## src/rtl/xbtn_event_fifo.sv

```systemverilog
// Button-event capture: per-button synchroniser and debouncer feeding a small press-mask FIFO
// that the CPU drains through EVENT reads and controls through STATUS writes.
module xbtn_event_fifo #(
   parameter int unsigned DEBOUNCE_CYCLES = 500000,
   parameter int unsigned DEPTH_LOG2      = 3,
   parameter int unsigned DATA_W          = 32
) (
   input  logic              clk,
   input  logic              rst,
   input  logic [3:0]        btn,
   input  logic              sel,
   input  logic              addr,
   input  logic              rd_en,
   input  logic              wr_en,
   input  logic [DATA_W-1:0] data_in,
   output logic [DATA_W-1:0] data_out,
   output logic              irq
);

   localparam int unsigned CntW   = $clog2(DEBOUNCE_CYCLES);
   localparam int unsigned Depth  = 1 << DEPTH_LOG2;
   localparam int unsigned CountW = DEPTH_LOG2 + 1;
   localparam logic [CntW-1:0]   CntMax    = CntW'(DEBOUNCE_CYCLES - 1);
   localparam logic [CountW-1:0] CountFull = CountW'(Depth);

   logic [3:0]            sync1_q, sync2_q;
   logic [3:0]            stable_q, stable_d, stable_prev_q;
   logic [CntW-1:0]       cnt_q [4];
   logic [CntW-1:0]       cnt_d [4];
   logic [3:0]            press;

   logic [3:0]            mem [Depth];
   logic [DEPTH_LOG2-1:0] wr_ptr_q, wr_ptr_d, rd_ptr_q, rd_ptr_d;
   logic [CountW-1:0]     count_q, count_d;
   logic                  ovf_q, ovf_d;
   logic                  empty, full, status_wr, flush, ovf_clr, pop, push_req, do_push, do_pop;
   logic                  unused_data;

   assign unused_data = ^data_in[DATA_W-1:2];

   always_ff @(posedge clk) begin
      if (rst) begin
         sync1_q       <= '0;
         sync2_q       <= '0;
         stable_q      <= '0;
         stable_prev_q <= '0;
         for (int i = 0; i < 4; i++) cnt_q[i] <= '0;
      end else begin
         sync1_q       <= btn;
         sync2_q       <= sync1_q;
         stable_q      <= stable_d;
         stable_prev_q <= stable_q;
         for (int i = 0; i < 4; i++) cnt_q[i] <= cnt_d[i];
      end
   end

   // Counter runs only while the synced value disagrees with the accepted one.
   always_comb begin
      stable_d = stable_q;
      for (int i = 0; i < 4; i++) begin
         cnt_d[i] = '0;
         if (sync2_q[i] != stable_q[i]) begin
            if (cnt_q[i] == CntMax) stable_d[i] = sync2_q[i];
            else                    cnt_d[i]    = cnt_q[i] + 1'b1;
         end
      end
   end

   assign press = stable_q & ~stable_prev_q;

   assign empty     = (count_q == '0);
   assign full      = (count_q == CountFull);
   assign status_wr = sel & wr_en & addr;
   assign flush     = status_wr & data_in[1];
   assign ovf_clr   = status_wr & data_in[0];
   assign pop       = sel & rd_en & ~addr & ~empty;
   assign push_req  = |press;
   // A flush discards both a same-cycle push and a same-cycle pop.
   assign do_push   = push_req & ~flush & (~full | pop);
   assign do_pop    = pop & ~flush;

   always_comb begin
      wr_ptr_d = wr_ptr_q;
      rd_ptr_d = rd_ptr_q;
      count_d  = count_q;
      if (flush) begin
         wr_ptr_d = '0;
         rd_ptr_d = '0;
         count_d  = '0;
      end else begin
         if (do_push) wr_ptr_d = wr_ptr_q + 1'b1;
         if (do_pop)  rd_ptr_d = rd_ptr_q + 1'b1;
         count_d = count_q + CountW'(do_push) - CountW'(do_pop);
      end
   end

   always_comb begin
      ovf_d = ovf_q;
      if (ovf_clr) ovf_d = 1'b0;
      if (push_req && full && !pop && !flush) ovf_d = 1'b1;
   end

   always_ff @(posedge clk) begin
      if (rst) begin
         wr_ptr_q <= '0;
         rd_ptr_q <= '0;
         count_q  <= '0;
         ovf_q    <= 1'b0;
      end else begin
         wr_ptr_q <= wr_ptr_d;
         rd_ptr_q <= rd_ptr_d;
         count_q  <= count_d;
         ovf_q    <= ovf_d;
      end
   end

   always_ff @(posedge clk) begin
      if (do_push) mem[wr_ptr_q] <= press;
   end

   always_comb begin
      data_out = '0;
      if (sel) begin
         if (!addr) begin
            if (!empty) begin
               data_out[31]  = 1'b1;
               data_out[3:0] = mem[rd_ptr_q];
            end
         end else begin
            data_out[31]             = ~empty;
            data_out[30]             = full;
            data_out[29]             = ovf_q;
            data_out[8 +: CountW]    = count_q;
            data_out[3:0]            = stable_q;
         end
      end
   end

   assign irq = ~empty;

endmodule

```

## config.mk

```make
export PLATFORM = asap7
export DESIGN_NAME = xbtn_event_fifo
export DESIGN_NICKNAME = d
export VERILOG_FILES = /design/src/rtl/xbtn_event_fifo.sv
export SDC_FILE = /design/constraint.sdc
export NUM_CORES = 1
export LEC_CHECK = 0
export BUFFER_PORTS_ARGS = -buffer_cell BUFx2_ASAP7_75t_R
export CORE_ASPECT_RATIO = 1.25
export CORE_MARGIN = 1
export CORE_UTILIZATION = 27
export CORNER = BC
export DETAILED_ROUTE_END_ITERATION = 6
export PLACE_DENSITY = 0.46
export SYNTH_ARGS = -nofsm -noshare
export SYNTH_HDL_FRONTEND = slang
export SYNTH_SLANG_ARGS = --single-unit
export TNS_END_PERCENT = 10
```

## constraint.sdc

```tcl
# times in ps, capacitances in fF
create_clock -name clk -period 350 [get_ports clk]
set_input_delay 35 -clock clk [delete_from_list [all_inputs] [get_ports clk]]
set_output_delay 35 -clock clk [all_outputs]
set_load 0.5 [all_outputs]
```

==> After elaboration in Yosys (flattened, before gate mapping) <==
Memory sizes are Yosys's and may differ from the RTL's. A register that Yosys moved wholly into a read port is not among the register bits.
Cells that the tools add are included.
{ "op_classes": {"add_sub_neg": 8, "eq_ne": 9, "mux": 30, "n_bitwise": 21, "reduce_logical": 13} }
{ "ops": {"columns": ["op", "n"], "rows": [
  ["$mux W19", 12],
  ["$add A19 B1 Y19 const B", 4],
  ["$eq A19 B19 Y1 const B", 4],
  ["$mux W4", 5],
  ["$and A1 B1 Y1", 10],
  ["$mux W1", 9],
  ["$mux W3", 3],
  ["$reduce_and A2 Y1", 4],
  ["$add A3 B1 Y3 const B", 2],
  ["$or A1 B1 Y1", 5],
  ["$add A4 B1 Y4", 1],
  ["$and A4 B4 Y4", 1],
  ["$eq A4 B4 Y1 const B", 1],
  ["$logic_not A4 Y1", 1],
  ["$ne A1 B1 Y1", 4],
  ["$not A1 Y1", 4],
  ["$not A4 Y4", 1],
  ["$reduce_or A4 Y1", 1],
  ["$sub A4 B1 Y4", 1],
  ["$logic_and A1 B1 Y1", 3],
  ["$logic_not A1 Y1", 2],
  ["$mux W2", 1],
  ["$reduce_bool A2 Y1", 1],
  ["$reduce_or A2 Y1", 1]
]} }
{ "word_totals": {"register_bits": 27, "mem_bits_rw": 108, "inputBits": 42, "mem_count": 2} }
{ "mem_list": {"columns": ["name", "words", "word_bits", "rd", "rd_clocked_by_memory_dff", "wr", "line_no", "text"], "rows": [
  ["cnt_q", 4, 19, 4, 0, 4, "28", "logic [CntW-1:0] cnt_q [4];"],
  ["mem", 8, 4, 1, 1, 1, "32", "logic [3:0] mem [Depth];"]
]} }

==> Depth between registers and ports, before layout <==
Gate-level depths: netlist of run 1.
{ "depth": {"word_depth": 8, "depth_mapped": 11, "ltp_nobuf": 9} }

==> Least setup slack after synthesis of run 1 <==
Ideal clock, no wire load.
{ "synth_path": {"path_kind": "in2reg", "startpoint": "input sel", "endpoint": "register count_q[2]", "arrival_ps": 273.8, "t_required_ps": 334.9, "slack_ps": 61.1, "path_stages": 11, "path_cell_list": "BUFx2 AND2x2 AND3x1 AO221x1 BUFx2 OR2x2 AO21x1 FAx1 XNOR2x2 XNOR2x2 AND2x2"} }
{ "synth_via": {"elab_chain_len": 8, "elab_cells_between_ends": 14, "cone_classes": "add/sub: 2; bitwise: 11; reduce/logical: 1"} }
{ "synth_lines": {"columns": ["element", "line_no", "text"], "rows": [
  ["start: declaration", "11", "input logic sel,"],
  ["$and A1 B1 Y1 (2 in series)", "73", "assign status_wr = sel & wr_en & addr;"],
  ["$and A1 B1 Y1", "74", "assign flush = status_wr & data_in[1];"],
  ["$not A1 Y1", "79, 80", null],
  ["$and A1 B1 Y1 (2 in series)", "79", "assign do_push = push_req & ~flush & (~full | pop);"],
  ["$add A4 B1 Y4", "93", "count_d = count_q + CountW'(do_push) - CountW'(do_pop);"],
  ["$sub A4 B1 Y4", "93", null],
  ["end signal: assignment", "112", "count_q <= count_d;"],
  ["end: declaration", "34", "logic [CountW-1:0] count_q, count_d;"]
]} }
Several ways; a longest one is shown, not always the timed one.
A chain may end at the register's enable or synchronous reset.

==> flow_summary.json, run 1 <==
{
  "rows": 75,
  "peakVddDrop_mv": 4.88,
  "cp_slowest_cell": "DFFHQNx1",
  "multiInputGateArea_sq_um": 43.9,
  "switching_share": 0.190,
  "via_per_inst": 6.33,
  "setup-violations-final": 0,
  "syn_area_sq_um": 89.6,
  "p_int_mw": 1.14,
  "drive_gt1_frac": 0.278,
  "finalCritPeriodShare": 0.794,
  "final_common_cell": "DFFHQNx1",
  "cellLeakagePower_nw": 63.9,
  "overflow": 0,
  "postCtsSetupBuffers": 0,
  "clock-root-buffer": "BUFx4",
  "cts_tree": "done",
  "clkSlewWorstSetupHoldPaths_ps": 13,
  "dpl.hpwl_mm": 1.11,
  "tightest_slew_ps": 100,
  "outcome": "finished, final reports clean",
  "finalPower_mw": 1.41,
  "nFillCells": 1467,
  "worstHoldStart": "rst",
  "seqCellArea_sq_um": 40.2,
  "setup_tns_ps": 0,
  "initial_core_util": 0.272,
  "r2r-start": "cnt_q[2][0]",
  "die_h_um": 22.4,
  "grt_max_degree": 33,
  "clockPowerShare": 0.548,
  "place_congestion": 0.536,
  "setup.worst_path.end_class": "output port",
  "avgSynthCellArea_sq_um": 0.133,
  "core_sq_um": 329,
  "min_path_type": "in2reg",
  "cts_buffer_depth": 2,
  "drv_cap": 0,
  "power.density_mw_per_mm2": 14000,
  "die_width_um": 18.3,
  "antenna_cells": 0,
  "p_seq_frac": 0.431,
  "clk_latency_ps": 63,
  "cts.sinks": 138,
  "post_drt_wl_per_cell_um": 1.77,
  "portBuffers": 23,
  "relSlewSlack": 0.687,
  "gr-usage-all-layers": 0.0468,
  "crit_fanout": 32,
  "first_global_vias": 5387,
  "period_needed_ps": 278,
  "ys_warn_count": 1,
  "max_clock_freq_mhz": 3600,
  "syn_inst": 674,
  "route.detailed.drc": 0,
  "rsz0062_at_grt": "no",
  "worstPathArrival_ps": 243,
  "cts.repair.resized": 0,
  "final_util": 0.306,
  "crit_type": "reg2out",
  "mostFrequentLayoutCells": "DFFHQNx1, NAND2x1, AND3x1",
  "routed_wl_mm": 1.53,
  "drtAntennaViolNets": 0,
  "htree_levels": 4,
  "grt_pass1_wl_mm": 2.52,
  "fin_skew_ps": 4.28,
  "dieArea_sq_um": 409,
  "cp.required_ps": 315,
  "vias": 5486,
  "cp-start-kind": "flip-flop",
  "dr.pass1.iters": 3,
  "combPwrFrac": 0.021,
  "p_switching_mw": 0.268,
  "drv_slew": 0,
  "syn_to_final_growth_pct": 12.5,
  "cts_buffers": 17,
  "cp_slowest_stage_delay_ps": 35,
  "final_hold_viol_count": 0,
  "nets": 746,
  "drt-initial-drc-count": 127,
  "cp_cell_sequence": "BUFx3 > NAND2x1 > OA211x2 > OR3x1 > AO32x1 > BUFx2",
  "synth_seq_cells": 138,
  "yosysUniqueCellTypes": 33,
  "num_io_pins": 75,
  "synth-seq-area-share": 0.449
}
==> path summary, 6_finish.rpt <==
kind	endpoint	slack, ps	cells past startpoint
max	data_out[3]	72	6
min	sync2_q[3]	7	3
max reg2reg	cnt_q[2][18]	80	6
min reg2reg	sync2_q[1]	32	1
==> power groups by stage <==
stage / clock (mW) / combinational, mW / sequential (mW)
floorplan: 0 / 0.0280 / 0.624
global placement: 0 / 0.0274 / 0.624
detailed placement: 0 / 0.0275 / 0.625
CTS: 0.781 / 0.0298 / 0.606
global route: 0.803 / 0.0317 / 0.606
finish: 0.772 / 0.0296 / 0.606
==> cell type report <==
type / count / area share
Tap cell: 150 / 0.0434
Tie cell: 21 / 0.00911
Inverter: 47 / 0.0204
Clock buffer: 28 / 0.0635
Sequential cell: 138 / 0.399
Timing Repair Buffer: 35 / 0.0257
Clock inverter: 4 / 0.00289
Multi-Input combinational cell: 443 / 0.436
==> per-stage QoR <==
step	setup WS [ps]	cell area, sq um	cells	hold slack, ps
floorplan	61.1	90.5	694	32.8
global placement	79.6	93.5	825	33.3
detailed placement	77.5	93.5	825	33.2
CTS	72.6	101	866	4.68
global route	62.0	101	866	2.74
finish	72.2	101	866	6.79
==> routing by layer <==
layer	track usage	routed length [um]	up-vias
M7	0	0	-
M6	0	0	0
M5	0.0134	33	0
M4	0.0168	78	37
M3	0.0940	772	158
M2	0.104	650	2990
M1	-	-	2301
==> critical path, delay by kind of cell, from the launching register on <==
kind            cells  cell delay (ps)
simple gates        2               30
buf+inv             2               50
flops               1               35
compound gates      2               54
==> registers in the layout (all words and copies together) (netlist names), 3 cells and up, named ones only <==
register	cells
count_q	4
wr_ptr_q	3
cnt_q	76
rd_ptr_q	3
stable_q	4
mem	32
stable_prev_q	4
sync2_q	4
sync1_q	4
==> kinds of logic after synthesis <==
group / count (synthesis) / synth area share
DFF: 138 / 0.449
buffers and inverters: 92 / 0.0599
adders and majority gates: 1 / 0.00228
xor gates and xnor gates: 23 / 0.0412
other: 1 / 0.000488
and+or+nand+nor: 333 / 0.339
AOI/OAI and AO/OA: 86 / 0.108
==> repair_timing <==
action | CTS | global route
hold buffers | 9 | 0
endpoints found under the hold margin | 12 | 0
endpoints found under the setup margin | 0 | 0
==> Yosys cell counts <==
master	instances	area, sq um
OR3x1	46	4.02
OR5x2	2	0.262
OA21x2	28	2.86
XOR2x2	15	2.41
AND2x4	1	0.146
INVx1	47	2.06
AND3x1	71	6.21
OA211x2	21	2.45
TIELOx1	1	0.0437
OR4x1	17	1.74
OAI21x1	24	2.80
AO32x1	4	0.467
BUFx3	2	0.175
NAND3x1	1	0.160
OR3x4	2	0.262
AO21x1	3	0.262
NOR2x1	17	1.49
AND2x2	33	2.89
AND5x1	2	0.233
DFFHQNx1	138	40.2
OR5x1	6	0.700
FAx1	1	0.204
NAND2x1	100	8.75
AND4x1	9	0.919
XNOR2x2	8	1.28
AOI21x1	2	0.233
AOI22x1	2	0.292
NOR3x1	4	0.642
OR2x4	2	0.233
AO221x1	1	0.146
OR2x2	20	1.75
OAI22x1	1	0.146
BUFx2	43	3.13
(Power assumes the default switching activity.)
==> inputs of run 2 (changes only) <==
- ABC_AREA: default -> 1
- PLACE_DENSITY: 0.46 -> 0.47
- clock period: 350 -> 225 ps (I/O delays scaled with it)
==> run 2 against run 1 <==
The run now ends with negative setup slack unresolved. Worst setup slack got worse by 87 ps. Utilization rose by 1.2 points. Register-to-register slack got worse by 72 ps. Clock-buffer cell count fell by 4.
==> flow_summary.json, run 2 <==
{
  "portBuffers": 23,
  "route.detailed.drc": 0,
  "crit_fanout": 11,
  "synth_top_area_frac": 0.401,
  "final_hold_viol_count": 0,
  "tightest_slew_ps": 69.8,
  "grt.busiest_layer": "M2",
  "drt-initial-drc-count": 62,
  "finalPower_mw": 2.64,
  "min_path_type": "in2reg",
  "mostFrequentLayoutCells": "DFFHQNx1, NAND2x1, INVx1",
  "cellLeakagePower_nw": 76.2,
  "grt_pass1_wl_mm": 2.69,
  "clock-root-buffer": "BUFx8",
  "dieArea_sq_um": 453,
  "finalCritPeriodShare": 1.07,
  "num_io_pins": 75,
  "first_global_vias": 5939,
  "drv_slew": 0,
  "avgSynthCellArea_sq_um": 0.127,
  "largest_reg_flops": 76,
  "critical_path.top_delay_family": "compound AO/OA/AOI/OAI gates",
  "drv_cap": 0,
  "top_register": "cnt_q",
  "max_clock_freq_mhz": 4170,
  "cts_tree": "done",
  "cp_slowest_stage_delay_ps": 46,
  "peakVddDrop_mv": 7.76,
  "yosysUniqueCellTypes": 38,
  "clkSlewWorstSetupHoldPaths_ps": 10,
  "cts_buffer_depth": 2,
  "drtAntennaViolNets": 0,
  "synth_seq_cells": 138,
  "yosysMostFrequentCell": "DFFHQNx1",
  "violations": "negative setup slack",
  "final_util": 0.319,
  "rows": 79,
  "dr.pass1.iters": 2,
  "reg_top3": "cnt_q (76), mem (32)",
  "grtUsagem3": 0.0952,
  "period_needed_ps": 240,
  "crit_buf_inv": 2,
  "setup.worst_path.end_class": "output port",
  "htree_levels": 4,
  "worstPathArrival_ps": 217,
  "via_per_inst": 5.83,
  "cp_slowest_cell": "DFFHQNx1",
  "yosys.area.top_type": "DFFHQNx1",
  "seqCellArea_sq_um": 40.3,
  "dpl.hpwl_mm": 1.22,
  "cts.sinks": 138,
  "initial_core_util": 0.274,
  "syn_to_final_growth_pct": 16.3,
  "ys_warn_count": 1,
  "die_h_um": 23.5,
  "core_sq_um": 366,
  "final_common_cell": "DFFHQNx1",
  "path_common_cell": "AO21x1",
  "place_congestion": 0.532,
  "nFillCells": 1751,
  "syn_inst": 790,
  "yosys-top-cells-count": "DFFHQNx1, NAND2x1, INVx1",
  "use_m2": 0.0988,
  "power.density_mw_per_mm2": 22600,
  "synthFlopType": "DFFHQNx1",
  "crit_type": "reg2out",
  "synth-seq-area-share": 0.401,
  "fin_skew_ps": 5.40,
  "antenna_cells": 0,
  "overflow": 0,
  "outcome": "finished, violations left",
  "rsz0062_at_grt": "yes",
  "clk_latency_ps": 60,
  "multiInputGateArea_sq_um": 51.2,
  "routed_wl_mm": 1.60,
  "gr-usage-all-layers": 0.0457,
  "setup-violations-final": 4,
  "drive_gt1_frac": 0.243,
  "cts_buffers": 17,
  "setup_ws_ps": -14.9,
  "grtUsagem4": 0.0151,
  "cp.required_ps": 203,
  "relSlewSlack": 0.782,
  "async_reset_ff_frac": 0,
  "vias": 6022,
  "synthTopCellsByArea": "DFFHQNx1, NAND2x1, AND3x1, OAI21x1, NOR2x1",
  "cp-start-kind": "flip-flop",
  "nets": 907,
  "cp_cell_sequence": "BUFx6f > AO21x1 > AO21x1 > AND2x2 > AO21x1 > OAI22x1 > BUFx3",
  "syn_area_sq_um": 100,
  "die_width_um": 19.2,
  "post_drt_wl_per_cell_um": 1.55,
  "grt_max_degree": 20
}
[run 2: final cells by class]
class	instances	area share
well taps	158	0.0395
clock buffers	24	0.0634
clock inverters	6	0.00437
inverters	109	0.0431
tie cells	21	0.00787
repair buffers	78	0.0577
flip-flops and latches	138	0.345
multi-input cells	499	0.439
[run 2: final timing paths]
path              start           to  slack, ps  cells after the start
max           flip-flop  data_out[1]        -15                      7
min               wr_en   count_q[1]          4                      5
max reg2reg  count_q[2]    mem[5][0]          8                     12
min reg2reg  sync1_q[3]   sync2_q[3]         30                      1
[run 2: what timing repair did]
item	CTS	global route
setup buffers	7	0
pin swaps	3	0
setup endpoints to repair	4	11
hold buffers	19	0
gates resized for setup	16	5
endpoints found under the hold margin	12	0
[run 2: stage by stage]
stage / setup TNS (ps) / cells / instance area (sq um) / hold slack (ps) / setup WS (ps)
floorplan: 0 / 810 / 101 / 24.7 / 2.64
global placement: 0 / 977 / 106 / 33.2 / 8.49
finish: -55.3 / 1033 / 117 / 3.96 / -14.9
CTS: -60.9 / 1033 / 117 / 2.35 / -15.6
global route: -84.1 / 1033 / 117 / 4.36 / -21.2
detailed placement: 0 / 977 / 106 / 33.5 / 8.28
[run 2: cells by family (layout without fill, tap and decap cells)]
| logic type | Yosys count | after routing | synth area share |
|---|---|---|---|
| buffers and inverters | 152 | 217 | 0.0891 |
| AND/OR/NAND/NOR | 340 | 340 | 0.334 |
| adder cells (fa/ha/maj) | 1 | 1 | 0.00204 |
| XOR/XNOR | 9 | 9 | 0.0145 |
| AO/OA/AOI/OAI | 149 | 149 | 0.159 |
| flip-flops | 138 | 138 | 0.401 |
| other | 1 | 21 | 0.000436 |
[run 2: per-layer routing]
layer | routed length [um] | up-vias | part of all wire
M4 | 66 | 47 | 0.041
M2 | 676 | 3216 | 0.42
M1 | - | 2637 | -
M7 | 0 | - | 0
M5 | 42 | 0 | 0.026
M3 | 817 | 122 | 0.51
M6 | 0 | 0 | 0
[run 2: tightest hold or removal path, stage by stage]
cell and delay (ps):
BUFx2 10, INVx1 7, NOR2x1 10, NAND2x1 9, AND3x1 12
[run 2: power by group]
part	switching (mW)	total, mW	leakage, nW	internal [mW]
Combinational	0.130	0.256	46.7	0.127
Clock	0.447	1.41	7.84	0.967
Sequential	0.0136	0.970	21.7	0.957
==> inputs of run 3 (changes only) <==
- ABC_AREA: 1 -> default
- CELL_PAD_IN_SITES_DETAIL_PLACEMENT: default -> 0
- CELL_PAD_IN_SITES_GLOBAL_PLACEMENT: default -> 1
- CTS_CLUSTER_DIAMETER: default -> 20
- PLACE_DENSITY: 0.47 -> 0.56
==> run 3 against run 2 <==
The run still ends with negative setup slack unresolved. First-iteration DRC count increased by 92%. Worst hold slack better by 1.6 ps. Routed wire length up 0.31%. Total power fell by 19%. Sequential power decreased by 2.9%. Combinational power shrank 78%. Non-clock buffer count increased by 41. Cell count shrank 8.0%. Sequential share of layout area increased by 2.7 points.
==> flow_summary.json, run 3 (synthesis gave the netlist of run 1 again) <==
{
  "num_io_pins": 75,
  "setup_ws_ps": -22.1,
  "relSlewSlack": 0.781,
  "cts_buffers": 17,
  "dp_slack_ps": -8.13,
  "clock-root-buffer": "BUFx4",
  "cts_tree": "done",
  "vias": 5831,
  "wl_m2_um": 650,
  "worstPathArrival_ps": 225,
  "cts.sinks": 138,
  "grt_max_degree": 33,
  "die_width_um": 18.3,
  "antenna_cells": 0,
  "crit_fanout": 32,
  "first_global_vias": 5947,
  "clkSlewWorstSetupHoldPaths_ps": 12,
  "worstHoldStart": "addr",
  "finalPower_mw": 2.13,
  "cts_buffer_depth": 2,
  "dr_wl_m3_um": 838,
  "core_sq_um": 329,
  "hold_ws_ps": 5.61,
  "dr.pass1.iters": 3,
  "setup-violations-final": 5,
  "final_common_cell": "DFFHQNx1",
  "final_hold_viol_count": 0,
  "drv_cap": 0,
  "reg2regPathDepth": 6,
  "portBuffers": 23,
  "outcome": "finished, violations left",
  "finalCritPeriodShare": 1.10,
  "hold_path_depth": 4,
  "rsz0062_at_grt": "yes",
  "nets": 830,
  "drive_gt1_frac": 0.359,
  "worst_r2r_endpoint": "cnt_q[3][18]",
  "peakVddDrop_mv": 8.18,
  "cp.required_ps": 203,
  "route.m4.wl_um": 87,
  "place_congestion": 0.557,
  "crit_type": "reg2out",
  "setup.worst_path.end_class": "output port",
  "routed_wl_mm": 1.61,
  "cellLeakagePower_nw": 75.3,
  "reg_top3": "cnt_q (76), mem (32)",
  "min_to": "rd_ptr_q[0]",
  "via_per_inst": 6.14,
  "die_h_um": 22.4,
  "setup_tns_ps": -92.9,
  "fin_skew_ps": 4.90,
  "largest_reg_flops": 76,
  "drv_slew": 0,
  "cp-start-kind": "flip-flop",
  "rows": 75,
  "period_needed_ps": 247,
  "post_drt_wl_per_cell_um": 1.69,
  "r2r-start": "cnt_q[3][0]",
  "drtAntennaViolNets": 0,
  "clk_latency_ps": 64,
  "overflow": 0,
  "cp_slowest_stage_delay_ps": 39,
  "mostFrequentLayoutCells": "DFFHQNx1, NAND2x1, BUFx3",
  "cp_cell_sequence": "BUFx10 > NAND2x1 > OA211x2 > OR3x1 > AO32x1 > BUFx3",
  "top_register": "cnt_q",
  "cp_slowest_cell": "DFFHQNx1",
  "violations": "negative setup slack",
  "tightest_slew_ps": 70.0,
  "grt_pass1_wl_mm": 2.69,
  "reg2reg_slack_ps": -6,
  "dpl.hpwl_mm": 1.21,
  "initial_core_util": 0.272,
  "dieArea_sq_um": 409,
  "power.density_mw_per_mm2": 19700,
  "htree_levels": 4,
  "drt-initial-drc-count": 119,
  "max_clock_freq_mhz": 4050,
  "gr-usage-all-layers": 0.0496,
  "stdcell_area_sq_um": 108,
  "min_path_type": "in2reg",
  "syn_to_final_growth_pct": 20.6,
  "route.detailed.drc": 0,
  "dpl-instance-area_sq_um": 100
}
[run 3: power by group]
group | internal, mW | switching, mW
combinational | 0.0299 | 0.0260
clock | 0.745 | 0.390
sequential | 0.936 | 0.00629
[run 3: how the worst max path moves through the flow]
stage               depth (start not counted)      endpoint  slack [ps]         from
floorplan                                  10    count_q[2]         -35   count_q[2]
global placement                            6  cnt_q[3][18]          -7  cnt_q[3][4]
detailed placement                          6  cnt_q[3][18]          -8  cnt_q[3][4]
CTS                                         6   data_out[2]         -25    flip-flop
global route                                6   data_out[2]         -30    flip-flop
finish                                      6   data_out[3]         -22    flip-flop
[run 3: final cells by class]
cell class	instances	area, sq um
Tie cell	21	0.919
Sequential cell	138	40.2
Tap cell	150	4.37
Multi-Input combinational cell	443	44.1
Inverter	47	2.06
Fill cell	1539	221
Clock buffer	27	5.89
Timing Repair Buffer	119	10.1
Clock inverter	5	0.394
[run 3: what timing repair did]
item | in CTS | in global routing
hold buffers | 17 | 0
cloned | 0 | 0
resized for setup | 6 | 1
setup buffers | 0 | 0
hold endpoints to repair | 18 | 0
pin swaps | 1 | 5
setup endpoints to repair | 6 | 10
[run 3: per-stage QoR]
step / cells / utilization
final: 950 / 0.328
after global routing: 950 / 0.328
after CTS: 950 / 0.328
after detailed placement: 901 / 0.305
after global placement: 901 / 0.305
after floorplan: 694 / -
[run 3: worst max-delay path, delay by kind of cell, from the launching register on]
family | cells | cell delay (ps)
buf+inv | 2 | 38
compound gates | 2 | 51
flops | 1 | 39
simple gates | 2 | 28
[run 3: metal layers]
metal	vias up	global-route usage	share of wire
M1	2469	-	-
M5	0	0.0145	0.020
M7	-	0	0
M2	3162	0.104	0.40
M3	166	0.105	0.52
M6	0	0	0
M4	34	0.0174	0.054
